<file path="src/rtl/reset_sequencer.sv">
// reset_sequencer: qualifies asynchronous lock/ready flags and releases a bank
// of active-high resets one at a time, in index order, once the inputs have
// stayed good for a debounce window.
//
// Optional feature: define RST_SEQ_TIMEOUT_EN to add a WAIT_LOCK timeout that
// pulses pll_rst_req to the upstream PLL/MMCM. Without it pll_rst_req is 0.
//
// Ports:
//   clk             in   single rising-edge clock
//   rst             in   asynchronous active-high reset
//   lock_in         in   [NUM_LOCK] asynchronous lock flags
//   ready_in        in   asynchronous system-ready flag
//   rst_out         out  [NUM_RST] sequenced resets, bit 0 released first
//   all_released    out  high while in RUN (all resets released)
//   pll_rst_req     out  reset request pulse to the upstream PLL/MMCM
//   lock_loss_count out  [16] saturating count of qualify losses after release began
//   state           out  [3] FSM state: 0 WAIT_LOCK, 1 DEBOUNCE, 2 RELEASE, 3 RUN, 4 PLL_RST
module reset_sequencer #(
    parameter int unsigned NUM_RST         = 2,
    parameter int unsigned NUM_LOCK        = 1,
    parameter int unsigned SYNC_STAGES     = 3,
    parameter int unsigned DEBOUNCE_CYCLES = 1024,
    parameter int unsigned STAGGER_CYCLES  = 16,
    parameter int unsigned TIMEOUT_CYCLES  = 125000000,
    parameter int unsigned PLL_RST_CYCLES  = 16
) (
    input  logic                clk,
    input  logic                rst,
    input  logic [NUM_LOCK-1:0] lock_in,
    input  logic                ready_in,
    output logic [NUM_RST-1:0]  rst_out,
    output logic                all_released,
    output logic                pll_rst_req,
    output logic [15:0]         lock_loss_count,
    output logic [2:0]          state
);

    localparam int unsigned SYNC_W = NUM_LOCK + 1;
    localparam int unsigned DEB_W  = (DEBOUNCE_CYCLES > 1) ? $clog2(DEBOUNCE_CYCLES) : 1;
    localparam int unsigned STG_W  = (STAGGER_CYCLES > 1) ? $clog2(STAGGER_CYCLES) : 1;
    localparam int unsigned IDX_W  = (NUM_RST > 1) ? $clog2(NUM_RST) : 1;
`ifdef RST_SEQ_TIMEOUT_EN
    localparam int unsigned TO_W   = (TIMEOUT_CYCLES > 1) ? $clog2(TIMEOUT_CYCLES) : 1;
    localparam int unsigned PLL_W  = (PLL_RST_CYCLES > 1) ? $clog2(PLL_RST_CYCLES) : 1;
`endif

    typedef enum logic [2:0] {
        ST_WAIT_LOCK = 3'd0,
        ST_DEBOUNCE  = 3'd1,
        ST_RELEASE   = 3'd2,
        ST_RUN       = 3'd3
`ifdef RST_SEQ_TIMEOUT_EN
        , ST_PLL_RST = 3'd4
`endif
    } state_e;

    state_e                         state_q, state_d;
    logic [SYNC_STAGES-1:0][SYNC_W-1:0] sync_q;
    logic [DEB_W-1:0]               deb_cnt_q, deb_cnt_d;
    logic [STG_W-1:0]               stg_cnt_q, stg_cnt_d;
    logic [IDX_W-1:0]               idx_q, idx_d;
    logic [NUM_RST-1:0]             rst_out_q, rst_out_d;
    logic                           all_rel_q, all_rel_d;
    logic [15:0]                    loss_q, loss_d;
    logic                           qualify;
`ifdef RST_SEQ_TIMEOUT_EN
    logic [TO_W-1:0]                to_cnt_q, to_cnt_d;
    logic [PLL_W-1:0]               pll_cnt_q, pll_cnt_d;
    logic                           pll_req_q, pll_req_d;
`endif

    // Per-bit synchronisers; stage 0 captures {ready_in, lock_in}.
    always_ff @(posedge clk or posedge rst) begin
        if (rst) begin
            sync_q <= '0;
        end else begin
            sync_q <= {sync_q[SYNC_STAGES-2:0], {ready_in, lock_in}};
        end
    end

    assign qualify = &sync_q[SYNC_STAGES-1];

    // State and counter registers.
    always_ff @(posedge clk or posedge rst) begin
        if (rst) begin
            state_q   <= ST_WAIT_LOCK;
            deb_cnt_q <= '0;
            stg_cnt_q <= '0;
            idx_q     <= '0;
            rst_out_q <= '1;
            all_rel_q <= 1'b0;
            loss_q    <= '0;
`ifdef RST_SEQ_TIMEOUT_EN
            to_cnt_q  <= '0;
            pll_cnt_q <= '0;
            pll_req_q <= 1'b0;
`endif
        end else begin
            state_q   <= state_d;
            deb_cnt_q <= deb_cnt_d;
            stg_cnt_q <= stg_cnt_d;
            idx_q     <= idx_d;
            rst_out_q <= rst_out_d;
            all_rel_q <= all_rel_d;
            loss_q    <= loss_d;
`ifdef RST_SEQ_TIMEOUT_EN
            to_cnt_q  <= to_cnt_d;
            pll_cnt_q <= pll_cnt_d;
            pll_req_q <= pll_req_d;
`endif
        end
    end

    // Next-state and registered-output logic.
    always_comb begin
        state_d   = state_q;
        deb_cnt_d = deb_cnt_q;
        stg_cnt_d = stg_cnt_q;
        idx_d     = idx_q;
        rst_out_d = rst_out_q;
        loss_d    = loss_q;
`ifdef RST_SEQ_TIMEOUT_EN
        // Timeout counter only survives while waiting for lock.
        to_cnt_d  = '0;
        pll_cnt_d = '0;
`endif

        case (state_q)
            ST_WAIT_LOCK: begin
                rst_out_d = '1;
                if (qualify) begin
                    state_d   = ST_DEBOUNCE;
                    deb_cnt_d = '0;
                end
`ifdef RST_SEQ_TIMEOUT_EN
                else if (to_cnt_q == TO_W'(TIMEOUT_CYCLES - 1)) begin
                    state_d = ST_PLL_RST;
                end else begin
                    to_cnt_d = to_cnt_q + TO_W'(1);
                end
`endif
            end

            ST_DEBOUNCE: begin
                if (!qualify) begin
                    state_d = ST_WAIT_LOCK;
                end else if (deb_cnt_q == DEB_W'(DEBOUNCE_CYCLES - 1)) begin
                    state_d   = ST_RELEASE;
                    idx_d     = '0;
                    stg_cnt_d = '0;
                end else begin
                    deb_cnt_d = deb_cnt_q + DEB_W'(1);
                end
            end

            ST_RELEASE: begin
                if (!qualify) begin
                    state_d   = ST_WAIT_LOCK;
                    rst_out_d = '1;
                    if (loss_q != 16'hFFFF) loss_d = loss_q + 16'd1;
                end else if (stg_cnt_q == STG_W'(STAGGER_CYCLES - 1)) begin
                    rst_out_d[idx_q] = 1'b0;
                    stg_cnt_d        = '0;
                    if (idx_q == IDX_W'(NUM_RST - 1)) begin
                        state_d = ST_RUN;
                    end else begin
                        idx_d = idx_q + IDX_W'(1);
                    end
                end else begin
                    stg_cnt_d = stg_cnt_q + STG_W'(1);
                end
            end

            ST_RUN: begin
                if (!qualify) begin
                    state_d   = ST_WAIT_LOCK;
                    rst_out_d = '1;
                    if (loss_q != 16'hFFFF) loss_d = loss_q + 16'd1;
                end
            end

`ifdef RST_SEQ_TIMEOUT_EN
            // qualify is deliberately ignored while the PLL is being reset.
            ST_PLL_RST: begin
                rst_out_d = '1;
                if (pll_cnt_q == PLL_W'(PLL_RST_CYCLES - 1)) begin
                    state_d = ST_WAIT_LOCK;
                end else begin
                    pll_cnt_d = pll_cnt_q + PLL_W'(1);
                end
            end
`endif

            default: begin
                state_d   = ST_WAIT_LOCK;
                rst_out_d = '1;
            end
        endcase

        all_rel_d = (state_d == ST_RUN);
`ifdef RST_SEQ_TIMEOUT_EN
        pll_req_d = (state_d == ST_PLL_RST);
`endif
    end

    assign rst_out         = rst_out_q;
    assign all_released    = all_rel_q;
    assign lock_loss_count = loss_q;
    assign state           = state_q;
`ifdef RST_SEQ_TIMEOUT_EN
    assign pll_rst_req     = pll_req_q;
`else
    assign pll_rst_req     = 1'b0;
`endif

endmodule
</file>
<file path="config.mk">
export PLATFORM = asap7
export DESIGN_NAME = reset_sequencer
export DESIGN_NICKNAME = d
export VERILOG_FILES = /design/src/rtl/reset_sequencer.sv
export SDC_FILE = /design/constraint.sdc
export NUM_CORES = 1
export LEC_CHECK = 0
export BUFFER_PORTS_ARGS = -buffer_cell BUFx2_ASAP7_75t_R
export CAP_MARGIN = 15
export CORE_ASPECT_RATIO = 1.2
export CORE_MARGIN = 1
export CORE_UTILIZATION = 63
export CORNER = BC
export DETAILED_ROUTE_END_ITERATION = 8
export GPL_ROUTABILITY_DRIVEN = 1
export GPL_TIMING_DRIVEN = 0
export MAX_ROUTING_LAYER = M5
export PLACE_DENSITY = 0.86
export SLEW_MARGIN = 30
export SYNTH_ARGS = -nofsm -noshare
export SYNTH_HDL_FRONTEND = slang
export SYNTH_SLANG_ARGS = --single-unit
</file>
<file path="constraint.sdc">
# times in ps, capacitances in fF
create_clock -name clk -period 340 [get_ports clk]
set_input_delay 51 -clock clk [delete_from_list [all_inputs] [get_ports clk]]
set_output_delay 51 -clock clk [all_outputs]
set_load 2 [all_outputs]
</file>
==> results of run 1 <==
==> power by group through the flow <==
stage	Sequential [mW]	Clock, mW	Combinational, mW
floorplan	0.126	0	0.0230
global placement	0.126	0	0.0254
detailed placement	0.127	0	0.0262
CTS	0.123	0.0924	0.0262
global route	0.123	0.0969	0.0280
finish	0.123	0.0912	0.0265
==> through the flow <==
stage                     instances  area [sq um]  power, mW  hold slack (ps)
after detailed placement        330          36.6      0.153             31.6
after floorplan                 250          33.2      0.149             30.8
after CTS                       338          37.2      0.241             5.34
final                           338          37.2      0.241             5.88
after global placement          330          36.6      0.152             31.1
after global routing            338          37.2      0.248             2.82
==> registers in the layout (all words and copies together), names as in the netlist <==
register         count
stg_cnt_q            4
lock_loss_count     16
sync_q               6
state                2
all_released         1
idx_q                1
deb_cnt_q           10
rst_out              2
==> routing by layer <==
layer	vias up	part of all wire (%)	wire length (um)	global-route usage [%]
M1	804	-	-	-
M2	1166	35	173	16.2
M3	90	55	275	17.0
M4	17	6.9	34	2.71
M5	0	2.6	13	2.46
M6	0	0	0	-
M7	-	0	0	-
==> synthesized netlist by cell type, drive strengths merged <==
cell       number  area, sq um
AND2            2        0.175
AND3            3        0.262
AND4            2        0.204
AO21            7        0.612
AO22            1        0.131
AOI21           9         1.05
AOI22           1        0.146
BUF            10        0.816
DFFASRHQN      42         15.9
INV            36         1.57
NAND2           8        0.700
NAND3           1        0.160
NOR2            8        0.700
NOR3            3        0.481
OA21            2        0.204
OA211           9         1.05
OA22            1        0.146
OAI21           4        0.467
OAI22           6        0.875
OR2             5        0.437
OR3            19         1.66
OR4             9        0.919
OR5             7        0.816
TIEHI           1       0.0437
TIELO           1       0.0437
XNOR2          11         1.76
==> how the worst min path moves through the flow <==
stage | startpoint | endpoint | slack (ps) | depth (start not counted)
finish | lock_in | sync_q[0]$_DFF_PP0_ | 6 | 1
detailed placement | sync_q[2]$_DFF_PP0_ | sync_q[4]$_DFF_PP0_ | 32 | 1
global route | ready_in | sync_q[1]$_DFF_PP0_ | 3 | 1
CTS | lock_in | sync_q[0]$_DFF_PP0_ | 5 | 1
floorplan | sync_q[0]$_DFF_PP0_ | sync_q[2]$_DFF_PP0_ | 31 | 1
global placement | sync_q[1]$_DFF_PP0_ | sync_q[3]$_DFF_PP0_ | 31 | 1
==> final cells by class <==
type,count,area [sq um]
plain buffers,10,0.816
inverters,36,1.59
well taps,56,1.63
multi-input cells,118,13.0
fillers,250,11.0
clock inverters,3,0.248
flip-flops and latches,42,15.9
repair buffers,24,1.75
tie cells,44,1.92
clock buffers,5,0.365
==> kinds of logic (layout without fill, tap and decap cells) <==
| family | after synthesis | after routing | synth area share [%] |
|---|---|---|---|
| other | 2 | 44 | 0.279 |
| buffers and inverters | 46 | 78 | 7.62 |
| xor gates and xnor gates | 11 | 11 | 5.63 |
| DFF | 42 | 42 | 50.8 |
| and+or+nand+nor | 67 | 67 | 20.8 |
| AOI/OAI and AO/OA | 40 | 40 | 14.9 |
==> out/metrics.yaml, run 1 <==
grtUsageTotal_pct: 10.3
ys_seq_area_share_pct: 50.8
status: "finished clean"
vias: 2077
cp.arrival_ps: 251
start_util_pct: 65.1
synth.distinct_cells: 28
worst-path-buf-inv: 2
grt_pass1_vias: 2034
h-tree-depth: 2
post-dp-hpwl_um: 366
max_slew_margin_pct: 57.5
combPwrFrac_pct: 11.0
cp_cell_sequence: "OR5x1 -> BUFx3 -> OR4x1 -> BUFx6f -> OA211x2 -> OAI22x1"
drt-initial-drc-count: 50
cts_sinks: 42
p_leak_nw: 16.7
peakVddDrop_mv: 1.83
pwr-share-seq_pct: 51.0
critPathLaunch: "deb_cnt_q[1]$_DFFE_PP0P_"
clock_skew_ps: 4.84
antenna_cells: 0
wl_um: 496
synth_seq_cells: 42
drc: 0
r2r_setup_slack_ps: 115
netlist_area_sq_um: 31.4
hold_viol: 0
cts_tree: "done"
drive_gt1_share_pct: 25.9
grt_pass1_wl_um: 844
clkPwrFrac_pct: 37.9
die_h_um: 9.73
gr-total-overflow: 0
r2r-end: "deb_cnt_q[8]$_DFFE_PP0P_"
grt_max_degree: 43
dpl_worst_slack_ps: 125
path_max_fanout: 10
area_delta_synth_final_pct: 18.6
first_pass_iters: 2
period_needed_ps: 225
synth_cells: 208
synth_area_per_cell_sq_um: 0.151
rsz0062_at_grt: "false"
final_util_pct: 77.2
slew_violations: 0
slowest_stage: "DFFASRHQNx1"
rr_startpoint: "deb_cnt_q[1]$_DFFE_PP0P_"
cts_hold_buffers: 0
drv_cap: 0
clock_tree.root_cell: "BUFx2"
core_sq_um: 48.2
clk_pin_slew_ps: 31
tightest_slew_ps: 136
ant_nets: 0
hp-class: "in -> reg"
crit_path_end: "deb_cnt_q[8]$_DFFE_PP0P_"
ctsResizeCount: 0
io-pin-count: 27
start_kind: "register"
setup_viol: 0
cp_num_cells: 6
slowest_delay_ps: 61
layout_common_cells: "DFFASRHQNx1, TIEHIx1, BUFx2"
cts_made_buffers: 5
insertion_delay_ps: 41
cp.required_ps: 366
final.setup.tns_ps: 0
place_congestion: 0.555
wl_per_cell_um: 1.47
cts_max_path_buffers: 2
fp.dieW_um: 8.44
portBuffers: 24
viasPerCell: 6.14
switchingPower_mw: 0.0895
power_switching_share_pct: 37.2
core.rowCount: 28
path_class: "reg -> reg"
end_kind: "register"
period_share_pct: 66.3
setup_ws_ps: 115
internal_power_mw: 0.151
clock.fmax_mhz: 4440
p_per_area_nw_per_um2: 6460
rr_worst_depth: 6
cts_setup_buffers: 0
dieArea_sq_um: 82.1
nets: 285
crit_family: "simple AND/OR/NAND/NOR gates"
yosys_warnings: 1
Note: power is estimated with default switching activity, not from simulation.
==> run 2, diff against run 1 <==
--- a/config.mk
+++ b/config.mk
@@ -9,13 +9,13 @@
 export CAP_MARGIN = 15
 export CORE_ASPECT_RATIO = 1.2
 export CORE_MARGIN = 1
-export CORE_UTILIZATION = 63
+export CORE_UTILIZATION = 53
 export CORNER = BC
 export DETAILED_ROUTE_END_ITERATION = 8
 export GPL_ROUTABILITY_DRIVEN = 1
 export GPL_TIMING_DRIVEN = 0
 export MAX_ROUTING_LAYER = M5
-export PLACE_DENSITY = 0.86
+export PLACE_DENSITY = 0.78
 export SLEW_MARGIN = 30
 export SYNTH_ARGS = -nofsm -noshare
 export SYNTH_HDL_FRONTEND = slang
==> constraint.sdc (replaced) <==
# times in ps, capacitances in fF
create_clock -name clk -period 190 [get_ports clk]
set_input_delay 28.5 -clock clk [delete_from_list [all_inputs] [get_ports clk]]
set_output_delay 28.5 -clock clk [all_outputs]
set_load 2 [all_outputs]
==> out/metrics.yaml, run 2 (synthesis results as in run 1) <==
ant_nets: 0  # unchanged
area_delta_synth_final_pct: 26.0
nets: 307  # +7.7%
vias: 2183  # +5.1%
start_kind: "register"
dr_wl_m4_um: 44  # +29%
rr_startpoint: "deb_cnt_q[6]$_DFFE_PP0P_"
crit_path_end: "deb_cnt_q[1]$_DFFE_PP0P_"
rr_worst_depth: 5  # -1
drc: 0  # unchanged
setup_viol: 7  # +7
wl_m2_um: 197  # +14%
peakVddDrop_mv: 3.26  # +78%
io-pin-count: 27  # unchanged
viasPerCell: 6.00  # -2.4%
place_congestion: 0.549  # -0.94%
holdWs_ps: 9.25  # +3.37 ps
cts_made_buffers: 5  # unchanged
start_util_pct: 55.6  # -9.5 points
clock_tree.root_cell: "BUFx2"
cp.arrival_ps: 219  # -32 ps
grt_pass1_vias: 2084  # +2.5%
tightest_slew_ps: 132  # -4.33 ps
drt-initial-drc-count: 42  # -16%
wl_m3_um: 291  # +5.8%
r2r_setup_slack_ps: -3  # -118 ps
drv_cap: 0  # unchanged
slowest_delay_ps: 53  # -8 ps
grt_max_degree: 43  # unchanged
multiInputGateArea_sq_um: 13.0  # +0.56%
first_pass_iters: 3  # +1
cts_tree: "done"
path_max_fanout: 8  # -2
grtUsageTotal_pct: 9.71  # -0.59 points
clk_pin_slew_ps: 28  # -2 ps
r2r-end: "deb_cnt_q[1]$_DFFE_PP0P_"
hold_viol: 0  # unchanged
cts_max_path_buffers: 2  # unchanged
cp_cell_sequence: "OR3x1 -> OR4x1 -> BUFx6f -> OA211x2 -> OAI22x1"
status: "finished with violations"
h-tree-depth: 2  # unchanged
wl_um: 544  # +9.7%
hp-class: "in -> reg"
portBuffers: 24  # unchanged
clock.fmax_mhz: 5180  # +17%
dieArea_sq_um: 94.1  # +15%
slew_violations: 0  # unchanged
setup_ws_ps: -3.04  # -118 ps
grt_pass1_wl_um: 899  # +6.5%
rsz0062_at_grt: "true"
fp.dieW_um: 9.02  # +6.9%
core_sq_um: 56.4  # +17%
max_slew_margin_pct: 58.9  # +1.4 points
gr-total-overflow: 0  # unchanged
period_share_pct: 102  # +35 points
violations: "setup timing"
cp.required_ps: 216  # -150 ps
insertion_delay_ps: 40  # about the same
p_per_area_nw_per_um2: 12200  # +89%
antenna_cells: 0  # unchanged
ff_latch_area_sq_um: 15.9  # unchanged
wl_per_cell_um: 1.49  # +1.8%
p_leak_nw: 19.9  # +20%
period_needed_ps: 193  # -32.3 ps
slowest_stage: "DFFASRHQNx1"
fill_cells: 343  # +37%
layout_common_cells: "BUFx2, DFFASRHQNx1, TIEHIx1"
end_kind: "register"
path_class: "reg -> reg"
core.rowCount: 30  # +7.1%
cts_sinks: 42  # unchanged
dpl_worst_slack_ps: -23.1  # -148 ps
drive_gt1_share_pct: 32.2  # +6.4 points
final_util_pct: 70.0  # -7.2 points
clock_skew_ps: 3.73  # -1.10 ps
critPathLaunch: "deb_cnt_q[6]$_DFFE_PP0P_"
post-dp-hpwl_um: 376  # +2.5%
total_power_mw: 0.484  # +100%
die_h_um: 10.4  # +7.2%
largest_register_ffs: 16  # unchanged
[run 2: changes by cell type in the layout (fill, tap and decap cells not counted), sizes merged]
cell and delta:
BUF +25, INV -3
[run 2: critical path, delay by kind of cell (launching register included)]
family / cells / cell delay (ps)
AO/OA/AOI/OAI: 2 / 36
buffers and inverters: 1 / 17
flip-flops: 1 / 53
AND/OR/NAND/NOR: 2 / 70
[run 2: cell type report]
class	instances	area share [%]
inverters	36	4.06
plain buffers	9	1.85
clock buffers	8	2.14
flip-flops and latches	42	40.3
tie cells	44	4.87
multi-input cells	118	33.0
repair buffers	47	9.37
well taps	60	4.43
[run 2: what timing repair did]
item / CTS / global route
gates cloned: 0 / 0
hold endpoints to repair: 2 / 0
pin swaps: 6 / 8
setup endpoints to repair: 21 / 15
setup buffers: 19 / 0
hold buffers: 4 / 0
resized for setup: 2 / 1
[run 2: through the flow]
stage                     area (sq um)  cells  TNS, ps
final                             39.5    364    -7.39
after global routing              39.5    364    -34.9
after CTS                         39.6    365    -17.9
after detailed placement          36.7    334     -273
after global placement            36.7    334     -258
after floorplan                   33.2    250     -110
[run 2: power breakdown]
part	leakage (nW)	internal (mW)	switching (mW)
registers	4.38	0.210	0.00390
clock network	0.641	0.102	0.106
logic	14.9	0.0213	0.0409
[run 2: layer usage]
layer / vias to the layer above / share of wire (%) / GRT usage (%)
M1: 848 / - / -
M2: 1226 / 36 / 15.7
M3: 93 / 53 / 16.0
M4: 16 / 8.1 / 2.48
M5: 0 / 2.0 / 2.02
M6: 0 / 0 / -
M7: - / 0 / -
[run 2: how the worst min path moves through the flow]
stage | start | end | slack, ps | cells past startpoint
global route | ready_in | sync_q[1]$_DFF_PP0_ | 7 | 3
CTS | ready_in | sync_q[1]$_DFF_PP0_ | 8 | 3
finish | ready_in | sync_q[1]$_DFF_PP0_ | 9 | 3
global placement | ready_in | sync_q[1]$_DFF_PP0_ | 30 | 1
floorplan | lock_in | sync_q[0]$_DFF_PP0_ | 19 | 0
detailed placement | ready_in | sync_q[1]$_DFF_PP0_ | 30 | 1
==> run 3, diff against run 2 <==
--- a/config.mk
+++ b/config.mk
@@ -9,13 +9,14 @@
 export CAP_MARGIN = 15
 export CORE_ASPECT_RATIO = 1.2
 export CORE_MARGIN = 1
-export CORE_UTILIZATION = 53
+export CORE_UTILIZATION = 58
 export CORNER = BC
+export CTS_CLUSTER_DIAMETER = 5
 export DETAILED_ROUTE_END_ITERATION = 8
 export GPL_ROUTABILITY_DRIVEN = 1
 export GPL_TIMING_DRIVEN = 0
 export MAX_ROUTING_LAYER = M5
-export PLACE_DENSITY = 0.78
+export PLACE_DENSITY = 0.81
 export SLEW_MARGIN = 30
 export SYNTH_ARGS = -nofsm -noshare
 export SYNTH_HDL_FRONTEND = slang
==> constraint.sdc (replaced) <==
# times in ps, capacitances in fF
create_clock -name clk -period 220 [get_ports clk]
set_input_delay 33 -clock clk [delete_from_list [all_inputs] [get_ports clk]]
set_output_delay 33 -clock clk [all_outputs]
set_load 2 [all_outputs]
==> out/metrics.yaml, run 3 (synthesis results as in run 1) <==
placed_cell_area_sq_um: 36.7  # -0.16%
cp.arrival_ps: 242  # +23 ps
drt-initial-drc-count: 5  # -88%
worst_path_most_repeated_cell: "OR5x1"
ant_nets: 0  # unchanged
grt_max_degree: 43  # unchanged
path_max_fanout: 7  # -1
core_sq_um: 52.0  # -7.8%
hp-class: "in -> reg"
wl_per_cell_um: 1.43  # -4.0%
crit_family: "simple AND/OR/NAND/NOR gates"
slowest_delay_ps: 57  # +4 ps
design_area_sq_um: 38.6  # -2.3%
period_share_pct: 97.7  # -3.9 points
fill_cells: 275  # -20%
multiInputGateArea_sq_um: 13.0  # -0.56%
total_power_mw: 0.430  # -11%
die_h_um: 10.1  # -3.6%
first_pass_iters: 3  # unchanged
gr-total-overflow: 0  # unchanged
r2r_setup_slack_ps: 5  # +8 ps
h-tree-depth: 2  # unchanged
start_kind: "register"
slew_violations: 0  # unchanged
post-dp-hpwl_um: 350  # -6.9%
io-pin-count: 27  # unchanged
dp_cells: 332  # -0.60%
clock_tree.root_cell: "BUFx2"
grt_pass1_wl_um: 839  # -6.7%
fp.dieW_um: 8.71  # -3.4%
drive_gt1_share_pct: 28.9  # -3.3 points
cts_tree: "done"
p_per_area_nw_per_um2: 11100  # -9.1%
dieArea_sq_um: 87.6  # -6.9%
setup_ws_ps: 5.05  # +8.09 ps
insertion_delay_ps: 41  # about the same
dpl_worst_slack_ps: 4.55  # +27.7 ps
clock_skew_ps: 4.76  # +1.02 ps
grtUsageTotal_pct: 9.61  # -0.094 points
slowest_stage: "DFFASRHQNx1"
tightest_slew_ps: 146  # +14.4 ps
drc: 0  # unchanged
end_kind: "register"
nets: 297  # -3.3%
setup_viol: 0  # -7
hold_viol: 0  # unchanged
worst-path-buf-inv: 0  # -1
max_slew_margin_pct: 54.4  # -4.5 points
grt_pass1_vias: 1977  # -5.1%
cp_cell_sequence: "OR5x1 -> OR4x1 -> OR5x1 -> XNOR2x2"
ff_latch_area_sq_um: 15.9  # unchanged
wl_um: 505  # -7.2%
holdWs_ps: 11.1  # +1.84 ps
portBuffers: 24  # unchanged
cp.required_ps: 247  # +31 ps
cts_max_path_buffers: 2  # unchanged
status: "finished clean"
cts_made_buffers: 5  # unchanged
final_util_pct: 74.2  # +4.2 points
rsz0062_at_grt: "false"
area_delta_synth_final_pct: 23.1
peakVddDrop_mv: 3.19  # -2.2%
layout_common_cells: "DFFASRHQNx1, TIEHIx1, BUFx2"
place_congestion: 0.554  # +0.91%
final.setup.tns_ps: 0  # +7.39 ps
antenna_cells: 0  # unchanged
clock.fmax_mhz: 4650  # -10%
viasPerCell: 6.01  # +0.28%
start_util_pct: 60.3  # +4.7 points
drv_cap: 0  # unchanged
core.rowCount: 29  # -3.3%
path_class: "reg -> reg"
largest_register_ffs: 16  # unchanged
period_needed_ps: 215  # +21.9 ps
p_leak_nw: 18.5  # -7.3%
clk_pin_slew_ps: 30  # +2 ps
cts_sinks: 42  # unchanged
fin_cells: 352  # -3.3%
vias: 2117  # -3.0%
run 3: power by group:
| part | internal [mW] | switching [mW] |
|---|---|---|
| sequential | 0.181 | 0.00549 |
| combinational | 0.0182 | 0.0334 |
| clock | 0.0951 | 0.0964 |
run 3: worst min-delay path, cell delays in order:
cell and delay (ps):
BUFx2 10, BUFx2 12, BUFx2 12
run 3: worst paths after layout:
path                                                startpoint                              end  cells after the start
worst max-delay path            lock_loss_count[3]$_DFFE_PP0P_  lock_loss_count[11]$_DFFE_PP0P_                      4
worst min-delay path                                  ready_in              sync_q[1]$_DFF_PP0_                      3
worst max register to register  lock_loss_count[3]$_DFFE_PP0P_  lock_loss_count[11]$_DFFE_PP0P_                      4
worst min register to register             sync_q[3]$_DFF_PP0_              sync_q[5]$_DFF_PP0_                      1
max in group asynchronous                                  rst           rst_out[1]$_DFFE_PP1P_                      2
min in group asynchronous                                  rst  lock_loss_count[12]$_DFFE_PP0P_                      2
run 3: metal layers:
| metal | routed length [um] | part of all wire [%] | global-route usage, % |
|---|---|---|---|
| M3 | 266 | 53 | 15.4 |
| M2 | 192 | 38 | 15.8 |
| M4 | 28 | 5.5 | 1.78 |
| M7 | 0 | 0 | - |
| M6 | 0 | 0 | - |
| M5 | 18 | 3.6 | 2.91 |
run 3: area by class of cell:
type                       instances  share of cell area, %
inverter                          36                   4.12
multi-input combinational        118                   33.6
timing repair buffer              36                   7.10
buffer                            10                   2.27
sequential                        42                   41.2
clock buffer                       7                   2.15
clock inverter                     1                  0.189
tie                               44                   4.98
tap                               58                   4.38
run 3: repair_timing:
| action | CTS | global route |
|---|---|---|
| hold buffers | 4 | 0 |
| setup endpoints to repair | 1 | 6 |
| endpoints found under the hold margin | 2 | 0 |
| setup buffers | 1 | 7 |
| gates resized for setup | 0 | 1 |
| pin swaps | 0 | 3 |
